## config.mk

```make
export PLATFORM = asap7
export DESIGN_NAME = ha_cs_resolve
export DESIGN_NICKNAME = d
export VERILOG_FILES = /design/src/rtl/ha_cs_resolve.sv
export SDC_FILE = /design/constraint.sdc
export NUM_CORES = 1
export LEC_CHECK = 0
export BUFFER_PORTS_ARGS = -buffer_cell BUFx2_ASAP7_75t_R
export CORE_ASPECT_RATIO = 1.1
export CORE_MARGIN = 3
export CORE_UTILIZATION = 60
export CORNER = WC
export CTS_CLUSTER_DIAMETER = 15
export CTS_CLUSTER_SIZE = 40
export DETAILED_ROUTE_END_ITERATION = 6
export GPL_TIMING_DRIVEN = 0
export PLACE_DENSITY = 0.81
export SLEW_MARGIN = 25
export SYNTH_ARGS = -nofsm -noshare
export SYNTH_HDL_FRONTEND = slang
export SYNTH_SLANG_ARGS = --single-unit
export TNS_END_PERCENT = 1
```

## constraint.sdc

```tcl
# times in ps, capacitances in fF
create_clock -name clk -period 1270 [get_ports clk]
set_input_delay 63.5 -clock clk [delete_from_list [all_inputs] [get_ports clk]]
set_output_delay 63.5 -clock clk [all_outputs]
set_load 0.5 [all_outputs]
```

## src/rtl/ha_cs_resolve.sv

```systemverilog
// ---------------------------------------------------------------------------
// ha_cs_resolve
//   Resolves the carry-save pair from an N-bit half-adder array into one
//   binary value: result = sum + (cout << 1), W = N+1 bits wide.
//   The addition is a chunked ripple that handles CHUNK bits per cycle over
//   NCH = ceil(W/CHUNK) cycles. This keeps the per-cycle carry path short.
//   It also flags any bit position where both sum and cout are set. A half
//   adder can never produce that pair.
//
// Ports
//   clk        in   1     clock, rising edge
//   rst        in   1     synchronous active-high reset
//   in_valid   in   1     sum_i/cout_i valid
//   in_ready   out  1     operands accepted this cycle when in_valid is high
//   sum_i      in   N     half-adder sum bits (bit k weight 2^k)
//   cout_i     in   N     half-adder carry bits (bit k weight 2^(k+1))
//   out_valid  out  1     result_o/err_o valid
//   out_ready  in   1     consumer takes the result this cycle
//   result_o   out  N+1   resolved binary value
//   err_o      out  1     illegal pair seen (sum_i[k] & cout_i[k] for some k)
// ---------------------------------------------------------------------------
module ha_cs_resolve #(
   parameter int N     = 8,
   parameter int CHUNK = 4
) (
   input  logic         clk,
   input  logic         rst,
   input  logic         in_valid,
   output logic         in_ready,
   input  logic [N-1:0] sum_i,
   input  logic [N-1:0] cout_i,
   output logic         out_valid,
   input  logic         out_ready,
   output logic [N:0]   result_o,
   output logic         err_o
);

   localparam int W   = N + 1;
   localparam int NCH = (W + CHUNK - 1) / CHUNK;
   localparam int PW  = NCH * CHUNK;
   localparam int IW  = (NCH > 1) ? $clog2(NCH) : 1;

   typedef enum logic [1:0] {IDLE, ADD, DONE} state_t;

   state_t          state;
   logic [PW-1:0]   a_q;
   logic [PW-1:0]   b_q;
   logic [PW-1:0]   res_q;
   logic [PW-1:0]   a_in;
   logic [PW-1:0]   b_in;
   logic [PW-1:0]   res_next;
   logic [IW-1:0]   idx;
   logic            carry;
   logic            err_q;
   logic [CHUNK:0]  csum;
   logic            last;

   // One ripple slice: CHUNK-bit add with carry in and carry out.
   function automatic logic [CHUNK:0] chunk_add(input logic [CHUNK-1:0] a,
                                                input logic [CHUNK-1:0] b,
                                                input logic             c);
      return {1'b0, a} + {1'b0, b} + {{CHUNK{1'b0}}, c};
   endfunction

   // A DONE-state handshake lets a new operand pair in on the same edge
   // that the current result leaves.
   assign in_ready = !rst && ((state == IDLE) || ((state == DONE) && out_ready));
   assign last     = (idx == IW'(NCH - 1));

   always_comb begin
      // Operands are zero-extended to a whole number of chunks.
      a_in           = '0;
      a_in[N-1:0]    = sum_i;
      b_in           = '0;
      b_in[N:1]      = cout_i;
      csum           = chunk_add(a_q[idx*CHUNK +: CHUNK], b_q[idx*CHUNK +: CHUNK], carry);
      res_next       = res_q;
      res_next[idx*CHUNK +: CHUNK] = csum[CHUNK-1:0];
   end

   always_ff @(posedge clk) begin
      if (rst) begin
         state     <= IDLE;
         result_o  <= '0;
         err_o     <= 1'b0;
         out_valid <= 1'b0;
         idx       <= '0;
         carry     <= 1'b0;
      end else begin
         case (state)
            IDLE: begin
               if (in_valid) begin
                  a_q   <= a_in;
                  b_q   <= b_in;
                  err_q <= |(sum_i & cout_i);
                  idx   <= '0;
                  carry <= 1'b0;
                  state <= ADD;
               end
            end
            ADD: begin
               res_q <= res_next;
               carry <= csum[CHUNK];
               idx   <= idx + 1'b1;
               // The final carry and any padding bits above W are dropped.
               // For legal pairs they are always zero.
               if (last) begin
                  result_o  <= res_next[W-1:0];
                  err_o     <= err_q;
                  out_valid <= 1'b1;
                  state     <= DONE;
               end
            end
            DONE: begin
               if (out_ready) begin
                  out_valid <= 1'b0;
                  if (in_valid) begin
                     a_q   <= a_in;
                     b_q   <= b_in;
                     err_q <= |(sum_i & cout_i);
                     idx   <= '0;
                     carry <= 1'b0;
                     state <= ADD;
                  end else begin
                     state <= IDLE;
                  end
               end
            end
            default: state <= IDLE;
         endcase
      end
   end

endmodule

```

Yosys cells after proc, flatten, opt, wreduce, memory -nomap -nowiden
Index checks and enable logic that the tools add are counted.
Word-level totals
  bits in registers: 53
  output and inout port bits: 12
  word-level logic and storage cells: 65
Operators by class
  bitwise logic cells: 2
  eq/ne operators: 6
  reductions and logical operators: 15
  shift operators: 4
  mux-type cells: 24
  add/sub/neg operators: 4
Operators by type and width (count)
  $mux 12: 4
  $pmux 12 s2: 2
  $neg 4->34: 1
  $shift 4x34->12 const A: 1
  $shiftx 4x34->12: 1
  $shiftx 12x5->4: 2
  $bwmux 12: 1
  $pmux 2 s3: 2
  $mux 2: 5
  $reduce_and 3->1: 3
  $and 8x8->8: 1
  $reduce_or 8->1: 1
  $mux 1: 7
  $ne 2x2->1 const B: 3
  $reduce_and 2->1: 3
  $add 4x4->5: 1
  $add 5x1->5: 1
  $eq 2x2->1 const B: 2
  $pmux 1 s2: 2
  $reduce_bool 2->1: 2
  $pmux 1 s3: 1
  $reduce_bool 3->1: 1
  $add 2x1->2 const B: 1
  $eq 2x1->1 const B: 1
  5 further kinds: 6

Longest topological paths before layout
Gate-level depths: netlist of the first run.
  depth in word-level cells: 5
  mapped depth: 11

Least setup slack after synthesis of the first run
No wires, ideal clock.
  kind: reg2reg
  start point: register idx[0]
  end point: register res_q[7]
  required time: 1261.7 ps
  period minus slack after synthesis: 524.9 ps
  cell stages (with the launch flop): 12
  path buffers: 2
  setup time: 8.3 ps
  path slack: 745.1 ps
  arrival: 516.6 ps
  cells stage by stage: DFFHQNx1 > BUFx3 > BUFx3 > NAND2x1 > OA211x2 > INVx1 > FAx1 > AND2x2 > OA211x2 > AO221x1 > AO221x1 > AO31x2
On the way
  longest elaborated chain between the ends: 5
  elaborated cells on any way between the ends: 8
RTL lines
  start: declaration: line 52  | logic [IW-1:0] idx;
  start signal: assignment: line 104  | idx <= idx + 1'b1;
  $shiftx 12x5->4: line 76  | csum = chunk_add(a_q[idx*CHUNK +: CHUNK], b_q[idx*CHUNK +: CHUNK], carry);
  $add 4x4->5: line 62  | return {1'b0, a} + {1'b0, b} + {{CHUNK{1'b0}}, c};
  $add 5x1->5: line 62
  $shiftx 4x34->12: line 78  | res_next[idx*CHUNK +: CHUNK] = csum[CHUNK-1:0];
  $bwmux 12 (*): line 78
  end signal: assignment: line 102  | res_q <= res_next;
  end: declaration: line 48  | logic [PW-1:0] res_q;
Mark *: on every way between the ends. The rest lies on a longest branch, timed or not.
A chain may end at the register's enable or synchronous reset.

Worst setup path after layout of the first run
  start point: register idx[0]
  end point: register res_q[2]
Same word-level chain as after synthesis.

==> reports/metrics.yaml, run 1 <==
placement:
  gp_congestion: 0.526
  dpl.hpwl_microns: 443
  dp.cells: 321
  io_buffers: 31
  dp_slack_ps: 711
yosys:
  synth.area.top_cells: "DFFHQNx1, NAND2x1, AO21x1, OA211x2, NOR2x1"
  synth_cell_types: 32
  async_flop_share_pct: 0
  netlist_instances: 238
  ys_ff_latch: 41
  synth_common_cells: "DFFHQNx1, NAND2x1, INVx1, AO21x1, NOR2x1"
  ys_seq_area_share_pct: 38.7
  syn_nets: 260
  yosysWarnings: 1
  synthMostInstantiatedCell: "DFFHQNx1"
  synth_top_area_share_pct: 38.7
  avgSynthCellArea_sq_um: 0.130
  synth_flop_cell: "DFFHQNx1"
  syn_area_sq_um: 30.9
  synth_top_area_cell: "DFFHQNx1"
floorplanning:
  rows: 26
  core_sq_um: 47.8
  die_w_microns: 12.8
  io_pins: 32
  die_area_sq_um: 174
  initial_core_util_pct: 64.7
  die_h_microns: 13.5
timing:
  fin_crit_sh_pct: 44.3
  max_freq_mhz: 1780
  hold_viol_final: 0
  finalSetupViolCount: 0
  post-route-min-period_ps: 563
  slew_headroom_pct: 60.9
  rsz0062_at_grt: "false"
  worstMarginPinSlew_ps: 125
  fin_setup_tns_ps: 0
  skew_ps: 7.73
  maxSlewViolCount: 0
  fin_ws_ps: 707
power_and_ir_drop:
  leakagePower_nw: 443
  vdd_drop_max_mv: 0.591
  power_mw: 0.0836
  cellPowerDensity_nw_per_um2: 2370
clock_network:
  cts_num_sinks: 41
  cts_resized: 0
  clock_latency_ps: 79
  post_cts.repair.setup_buffers: 0
  cts_tree: "done"
  cts-buffers-inserted: 5
  cts-root-buf: "BUFx2"
  h-tree-depth: 2
  clock_path_buffers: 2
  path_clk_slew_ps: 54
  hold_buffers: 1
job:
  drv_cap: 0
cells_and_area:
  drive_gt1_share_pct: 40.4
  insertedDiodeCount: 0
  final_core_util_pct: 73.9
  final_cells: 329
  num-nets-final: 299
  syn_to_final_growth_pct: 14.2
global_route:
  grt_pass1_vias: 1927
  grt_overflow: 0
  grt_usage_pct: 3.87
  grt_start_max_net_pins: 12
  grt_pass1_wl_microns: 869
run_status:
  status: "finished, final reports clean"
routing:
  drtPass1Iterations: 3
  postRouteWirelength_microns: 530
  wl_per_cell_microns: 1.61
  drtAntennaViolNets: 0
  wl_m2_microns: 197
  wl_m4_microns: 63
  routed_via_density: 5.90
  wl_m3_microns: 241
  drc_errors: 0
  first_iter_violations: 46
  vias: 1940
critical_path:
  worstPathArrival_ps: 622
  end_kind: "register"
  cp-start-kind: "register"
  path_class: "register to register"
  critPathMaxFanout: 10
  cp.required_ps: 1329
hold_path:
  min_path_type: "primary input to register"
area by class of cell:
type,instances,area [sq um]
well taps,52,1.52
inverters,26,1.24
fillers,271,12.5
repair buffers,32,2.33
clock buffers,7,0.554
multi-input cells,149,15.5
plain buffers,22,2.19
flip-flops and latches,41,12.0
kinds of logic after synthesis:
family / count (synthesis) / share of synthesized area (%)
flops: 41 / 38.7
simple gates: 75 / 21.6
xor+xnor: 4 / 2.08
compound gates: 67 / 24.9
fa+ha+maj: 3 / 1.75
buf+inv: 48 / 11.1
routing by layer:
metal  share of wire (%)  GRT usage, %
M2                    37          7.08
M3                    45          7.43
M4                    12          2.82
M5                   5.3          1.68
M6                     0             0
M7                     0             0
per-stage QoR:
stage	instance area [sq um]	hold slack, ps
after floorplan	30.9	54.8
after global placement	34.7	89.2
after detailed placement	34.7	89.6
after CTS	35.3	6.36
after global routing	35.3	1.15
final	35.3	8.54
power breakdown:
group	internal, mW	switching [mW]	leakage, nW
Combinational	0.0148	0.0107	317
Clock	0.00486	0.00889	7.54
Sequential	0.0392	0.00463	118
Total	0.0589	0.0243	443
final timing paths:
kind,start,endpoint,slack [ps],cells after the start
setup / recovery,idx[0]$_SDFFE_PP0P_,res_q[2]$_DFFE_PP_,707,11
hold / removal,cout_i[1],b_q[2]$_DFFE_PP_,9,2
setup reg to reg,idx[0]$_SDFFE_PP0P_,res_q[2]$_DFFE_PP_,707,11
hold reg to reg,out_valid$_SDFFE_PP0P_,out_valid$_SDFFE_PP0P_,98,2
layout by cell type, fill, tap and decap left out, drive strengths merged:
master	instances
OA211	15
OA22	2
AO221	3
AO22	4
OAI21	4
XOR2	2
MAJ	1
AOI21	5
AO211	1
AND2	15
OR4	1
BUF	61
AND3	3
AO31	2
INV	26
OA21	7
FA	2
OR2	3
NAND2	28
AND4	2
NOR2	17
AOI211	1
AO21	22
AO32	1
DFFHQN	41
OR3	6
XNOR2	2
worst max-delay path: stages, from the launching register on:
cell and delay (ps):
DFFHQNx1 97, BUFx3 50, BUFx3 47, NAND2x1 20
OA211x2 42, INVx1 17, FAx1 43, INVx1 34
FAx1 47, XNOR2x2 67, XNOR2x2 45, OA21x2 31
flip-flops by register name (all words and copies together) (netlist names):
name / cells
b_q: 8
carry: 1
result_o: 9
res_q: 8
a_q: 8
err_o: 1
err_q: 1
out_valid: 1
idx: 2
state: 2
(Power assumes the default switching activity.)
==> run 2: changes to the inputs <==
--- a/config.mk
+++ b/config.mk
@@ -8,13 +8,13 @@
 export BUFFER_PORTS_ARGS = -buffer_cell BUFx2_ASAP7_75t_R
 export CORE_ASPECT_RATIO = 1.1
 export CORE_MARGIN = 3
-export CORE_UTILIZATION = 60
+export CORE_UTILIZATION = 52
 export CORNER = WC
 export CTS_CLUSTER_DIAMETER = 15
 export CTS_CLUSTER_SIZE = 40
 export DETAILED_ROUTE_END_ITERATION = 6
 export GPL_TIMING_DRIVEN = 0
-export PLACE_DENSITY = 0.81
+export PLACE_DENSITY = 0.74
 export SLEW_MARGIN = 25
 export SYNTH_ARGS = -nofsm -noshare
 export SYNTH_HDL_FRONTEND = slang
==> constraint.sdc (replaced) <==
# times in ps, capacitances in fF
create_clock -name clk -period 455 [get_ports clk]
set_input_delay 22.75 -clock clk [delete_from_list [all_inputs] [get_ports clk]]
set_output_delay 22.75 -clock clk [all_outputs]
set_load 0.5 [all_outputs]
==> reports/metrics.yaml, run 2 (same netlist as run 1, synthesis figures left out) <==
critical_path:
  reg2reg_setup_slack_ps: -77
  reg2reg_depth: 11
  max_stage_delay_ps: 108
  r2r_end: "res_q[2]$_DFFE_PP_"
  cp_top_family: "buffers and inverters"
  worstPathArrival_ps: 591
  critical_path_buf_inv_count: 4
  end_kind: "register"
  cp.required_ps: 514
  crit_chain: "BUFx6f -> BUFx12f -> NAND2x2 -> OA211x2 -> INVx2 -> FAx1 -> INVx1 -> FAx1 -> XNOR2x2 -> XNOR2x2 -> OA21x2"
  path_class: "register to register"
  rr_startpoint: "idx[0]$_SDFFE_PP0P_"
  critPathMaxFanout: 4
  cp-start-kind: "register"
  crit_slowest_cell: "DFFHQNx1"
placement:
  gp_congestion: 0.515
  io_buffers: 31
  dp.cells: 327
  dpl.hpwl_microns: 448
run_status:
  violations: "setup timing"
  status: "finished with violations"
cells_and_area:
  top_register: "result_o"
  fillers: 314
  mostFrequentLayoutCell: "BUFx2"
  regArea_sq_um: 12.0
  insertedDiodeCount: 0
  multi_input_area_sq_um: 15.6
  mostFrequentLayoutCells: "BUFx2, DFFHQNx1, NAND2x1"
  num-nets-final: 337
  largest_register_ffs: 9
  final_cells: 374
  syn_to_final_growth_pct: 25.4
  drive_gt1_share_pct: 49.1
floorplanning:
  rows: 29
  initial_core_util_pct: 54.2
  die_h_microns: 14.1
  die_area_sq_um: 188
  die_w_microns: 13.4
  io_pins: 32
  core_sq_um: 57.1
clock_network:
  clock_path_buffers: 2
  h-tree-depth: 2
  cts_tree: "done"
  cts_num_sinks: 41
  cts-root-buf: "BUFx2"
  cts-buffers-inserted: 5
  path_clk_slew_ps: 55
  clock_latency_ps: 80
timing:
  whs_ps: 10.5
  max_freq_mhz: 1880
  rsz0062_at_grt: "true"
  finalSetupViolCount: 8
  slew_headroom_pct: 63.1
  maxSlewViolCount: 0
  fin_ws_ps: -76.7
  fin_crit_sh_pct: 117
  worstMarginPinSlew_ps: 118
  hold_viol_final: 0
  post-route-min-period_ps: 532
  skew_ps: 8.45
job:
  drv_cap: 0
global_route:
  grt_pass1_vias: 2052
  grt_start_max_net_pins: 12
  grt_overflow: 0
  grt_pass1_wl_microns: 932
  grt_usage_pct: 3.88
power_and_ir_drop:
  p_int_mw: 0.169
  pwr-share-comb_pct: 32.7
  power.switching_mw: 0.0702
  p_seq_share_pct: 51.1
  cellPowerDensity_nw_per_um2: 6190
  vdd_drop_max_mv: 1.42
  leakagePower_nw: 494
  swShare_pct: 29.2
  clock_power_share_pct: 16.2
routing:
  wl_m3_microns: 290
  postRouteWirelength_microns: 578
  routed_via_density: 5.74
  wl_per_cell_microns: 1.55
  wl_m4_microns: 63
  drtPass1Iterations: 2
  vias: 2145
  first_iter_violations: 59
  drtAntennaViolNets: 0
  drc_errors: 0
  wl_m2_microns: 202
hold_path:
  min_path_type: "primary input to register"
  hold_depth: 4
  min_to: "state[1]$_SDFFE_PP0P_"
  hold_start: "out_ready"
run 2: cell types whose count changed in the layout (fill, tap and decap cells not counted), sizes merged:
cell,before,now
BUF,61,100
run 2: routing by layer:
metal / share of wire [%] / up-vias / track usage [%]
M6: 0 / 0 / 0
M3: 50 / 72 / 8.27
M2: 35 / 1121 / 6.65
M7: 0 / - / 0
M1: - / 931 / -
M4: 11 / 21 / 2.66
M5: 3.8 / 0 / 1.30
run 2: per-stage QoR:
stage | util (%) | cell area (sq um) | total power [mW] | setup TNS [ps] | worst slack [ps]
final | 67.9 | 38.8 | 0.240 | -350 | -76.7
after global routing | 67.9 | 38.8 | 0.248 | -507 | -99.1
after CTS | 67.9 | 38.8 | 0.241 | -371 | -82.5
after detailed placement | 61.6 | 35.2 | 0.199 | -448 | -86.8
after global placement | 61.6 | 35.2 | 0.199 | -449 | -85.4
after floorplan | - | 31.2 | 0.190 | -230 | -53.5
run 2: worst max path at each step:
stage / to / start / cells past startpoint / slack, ps
after floorplan: res_q[3]$_DFFE_PP_ / idx[0]$_SDFFE_PP0P_ / 11 / -54
after global placement: res_q[2]$_DFFE_PP_ / idx[0]$_SDFFE_PP0P_ / 11 / -85
after detailed placement: res_q[2]$_DFFE_PP_ / idx[0]$_SDFFE_PP0P_ / 11 / -87
after CTS: res_q[2]$_DFFE_PP_ / idx[0]$_SDFFE_PP0P_ / 11 / -83
after global routing: res_q[2]$_DFFE_PP_ / idx[0]$_SDFFE_PP0P_ / 11 / -99
final: res_q[2]$_DFFE_PP_ / idx[0]$_SDFFE_PP0P_ / 11 / -77
run 2: layout make-up:
type | count | area share [%]
multi-input cells | 149 | 40.4
flip-flops and latches | 41 | 30.9
repair buffers | 70 | 13.2
plain buffers | 22 | 6.43
well taps | 58 | 4.36
inverters | 26 | 3.27
clock buffers | 8 | 1.50
run 2: worst reg2reg max path: stages (launching register included):
cell and delay, ps:
DFFHQNx1 108, BUFx6f 41, BUFx12f 27, NAND2x2 12
OA211x2 45, INVx2 14, FAx1 43, INVx1 33
FAx1 46, XNOR2x2 67, XNOR2x2 45, OA21x2 31
run 2: what timing repair did:
action / in CTS / in global routing
pin swaps: 5 / 2
endpoints found under the hold margin: 20 / 0
gates cloned: 0 / 0
gates resized for setup: 4 / 0
endpoints found under the setup margin: 8 / 8
setup buffers: 6 / 0
hold buffers: 33 / 0
run 2: power by group through the flow:
stage	logic, mW	clock network (mW)	registers, mW
after detailed placement	0.0732	0	0.126
after global routing	0.0826	0.0419	0.124
after CTS	0.0785	0.0394	0.123
final	0.0784	0.0390	0.123
after floorplan	0.0651	0	0.125
after global placement	0.0726	0	0.126
==> run 3: changes to the inputs <==
--- a/config.mk
+++ b/config.mk
@@ -6,15 +6,16 @@
 export NUM_CORES = 1
 export LEC_CHECK = 0
 export BUFFER_PORTS_ARGS = -buffer_cell BUFx2_ASAP7_75t_R
+export CAP_MARGIN = 20
 export CORE_ASPECT_RATIO = 1.1
 export CORE_MARGIN = 3
-export CORE_UTILIZATION = 52
+export CORE_UTILIZATION = 40
 export CORNER = WC
 export CTS_CLUSTER_DIAMETER = 15
 export CTS_CLUSTER_SIZE = 40
 export DETAILED_ROUTE_END_ITERATION = 6
 export GPL_TIMING_DRIVEN = 0
-export PLACE_DENSITY = 0.74
+export PLACE_DENSITY = 0.6
 export SLEW_MARGIN = 25
 export SYNTH_ARGS = -nofsm -noshare
 export SYNTH_HDL_FRONTEND = slang
==> reports/metrics.yaml, run 3 (same netlist as run 1, synthesis figures left out) <==
run_status:
  status: "finished with violations"
  violations: "setup timing"
timing:
  post-route-min-period_ps: 530
  worstMarginPinSlew_ps: 129
  skew_ps: 9.29
  rsz0062_at_grt: "true"
  hold_viol_final: 0
  fin_crit_sh_pct: 116
  fin_ws_ps: -75.0
  finalSetupViolCount: 8
  slew_headroom_pct: 59.7
  max_freq_mhz: 1890
  whs_ps: 11.6
  maxSlewViolCount: 0
cells_and_area:
  fillers: 415
  insertedDiodeCount: 0
  drive_gt1_share_pct: 49.1
  final_cells: 382
  multi_input_area_sq_um: 15.6
  mostFrequentLayoutCell: "BUFx2"
  num-nets-final: 337
  mostFrequentLayoutCells: "BUFx2, DFFHQNx1, NAND2x1"
  syn_to_final_growth_pct: 27.0
  regArea_sq_um: 12.0
  largest_register_ffs: 9
  top_register: "result_o"
critical_path:
  cp.required_ps: 516
  worstPathArrival_ps: 591
  cp_common_cell: "XNOR2x2"
  critical_path_buf_inv_count: 3
  crit_slowest_cell: "DFFHQNx1"
  max_stage_delay_ps: 107
  r2r_end: "res_q[2]$_DFFE_PP_"
  reg2reg_setup_slack_ps: -75
  crit_chain: "BUFx6f -> BUFx3 -> BUFx2 -> AND2x2 -> AOI21x1 -> NAND2x1 -> FAx1 -> XNOR2x2 -> XNOR2x2 -> OA21x2"
  rr_startpoint: "idx[0]$_SDFFE_PP0P_"
  cp-start-kind: "register"
  crit_end: "res_q[2]$_DFFE_PP_"
  cp_top_family: "buffers and inverters"
  cp-startpoint: "idx[0]$_SDFFE_PP0P_"
  end_kind: "register"
  crit_cells: 10
  critPathMaxFanout: 8
  path_class: "register to register"
  reg2reg_depth: 10
floorplanning:
  rows: 33
  io_pins: 32
  initial_core_util_pct: 41.7
  die_h_microns: 15.2
  die_w_microns: 14.4
  core_sq_um: 74.1
  die_area_sq_um: 219
routing:
  drc_errors: 0
  postRouteWirelength_microns: 603
  drtPass1Iterations: 3
  routed_via_density: 5.57
  wl_m2_microns: 227
  wl_per_cell_microns: 1.58
  first_iter_violations: 58
  vias: 2128
  wl_m4_microns: 65
  wl_m3_microns: 290
  drtAntennaViolNets: 0
placement:
  gp_congestion: 0.506
  io_buffers: 31
  dp_slack_ps: -86.4
  dp.cells: 335
  dpl.hpwl_microns: 462
clock_network:
  clock_latency_ps: 83
  clock_path_buffers: 2
  cts-buffers-inserted: 5
  cts_num_sinks: 41
  path_clk_slew_ps: 55
  h-tree-depth: 2
  cts_tree: "done"
  cts-root-buf: "BUFx2"
job:
  drv_cap: 0
global_route:
  grt_start_max_net_pins: 13
  grt_usage_pct: 3.50
  grt_overflow: 0
  grt_pass1_vias: 2094
  grt_pass1_wl_microns: 992
hold_path:
  min_path_type: "primary input to register"
power_and_ir_drop:
  cellPowerDensity_nw_per_um2: 6450
  leakagePower_nw: 502
  vdd_drop_max_mv: 1.66
  power_mw: 0.253
-- run 3: cell count changes in the layout (fill, tap and decap cells not counted) --
cell / change
BUFx2: -2
BUFx10: +2
-- run 3: where the power goes --
part           leakage (nW)  internal, mW  switching, mW
clock network          14.1        0.0249         0.0269
registers               118         0.109         0.0132
logic                   370        0.0460         0.0320
-- run 3: worst min-delay path: stages --
cell and delay (ps):
BUFx2 20, OR2x2 30, NOR2x1 14, OA21x2 34
-- run 3: layout make-up --
cell class                      count  area share (%)
Sequential cell                    41            30.5
Clock buffer                        8            2.15
Buffer                             22            6.35
Multi-Input combinational cell    149            39.9
Timing Repair Buffer               70            13.0
Inverter                           26            3.23
Tap cell                           66            4.90
-- run 3: worst min path at each step --
stage,endpoint,from,cells after the start
final,state[1]$_SDFFE_PP0P_,out_ready,4
after global routing,state[1]$_SDFFE_PP0P_,out_ready,4
after CTS,state[1]$_SDFFE_PP0P_,out_ready,4
after floorplan,idx[1]$_SDFFE_PP0P_,rst,1
after global placement,out_valid$_SDFFE_PP0P_,rst,2
after detailed placement,idx[1]$_SDFFE_PP0P_,rst,2
-- run 3: what timing repair did --
item,in CTS,in global routing
setup endpoints to repair,9,8
endpoints found under the hold margin,20,0
setup buffers,5,0
hold buffers,34,0
pin swaps,5,2
gates resized for setup,4,0
-- run 3: stage by stage --
| stage | utilization (%) | instance area, sq um | TNS [ps] |
|---|---|---|---|
| 2_1_floorplan | - | 31.2 | -230 |
| 3_3_place_gp | 47.8 | 35.4 | -481 |
| 3_5_place_dp | 47.8 | 35.4 | -466 |
| 4_1_cts | 53.0 | 39.2 | -374 |
| 5_1_grt | 53.0 | 39.2 | -439 |
| 6_report | 53.0 | 39.2 | -339 |
-- run 3: metal layers --
layer,up-vias,GRT usage (%),share of wire (%)
M1,931,-,-
M6,0,0,0
M5,0,1.06,3.2
M3,55,6.96,48
M7,-,0,0
M2,1124,6.62,38
M4,18,2.45,11
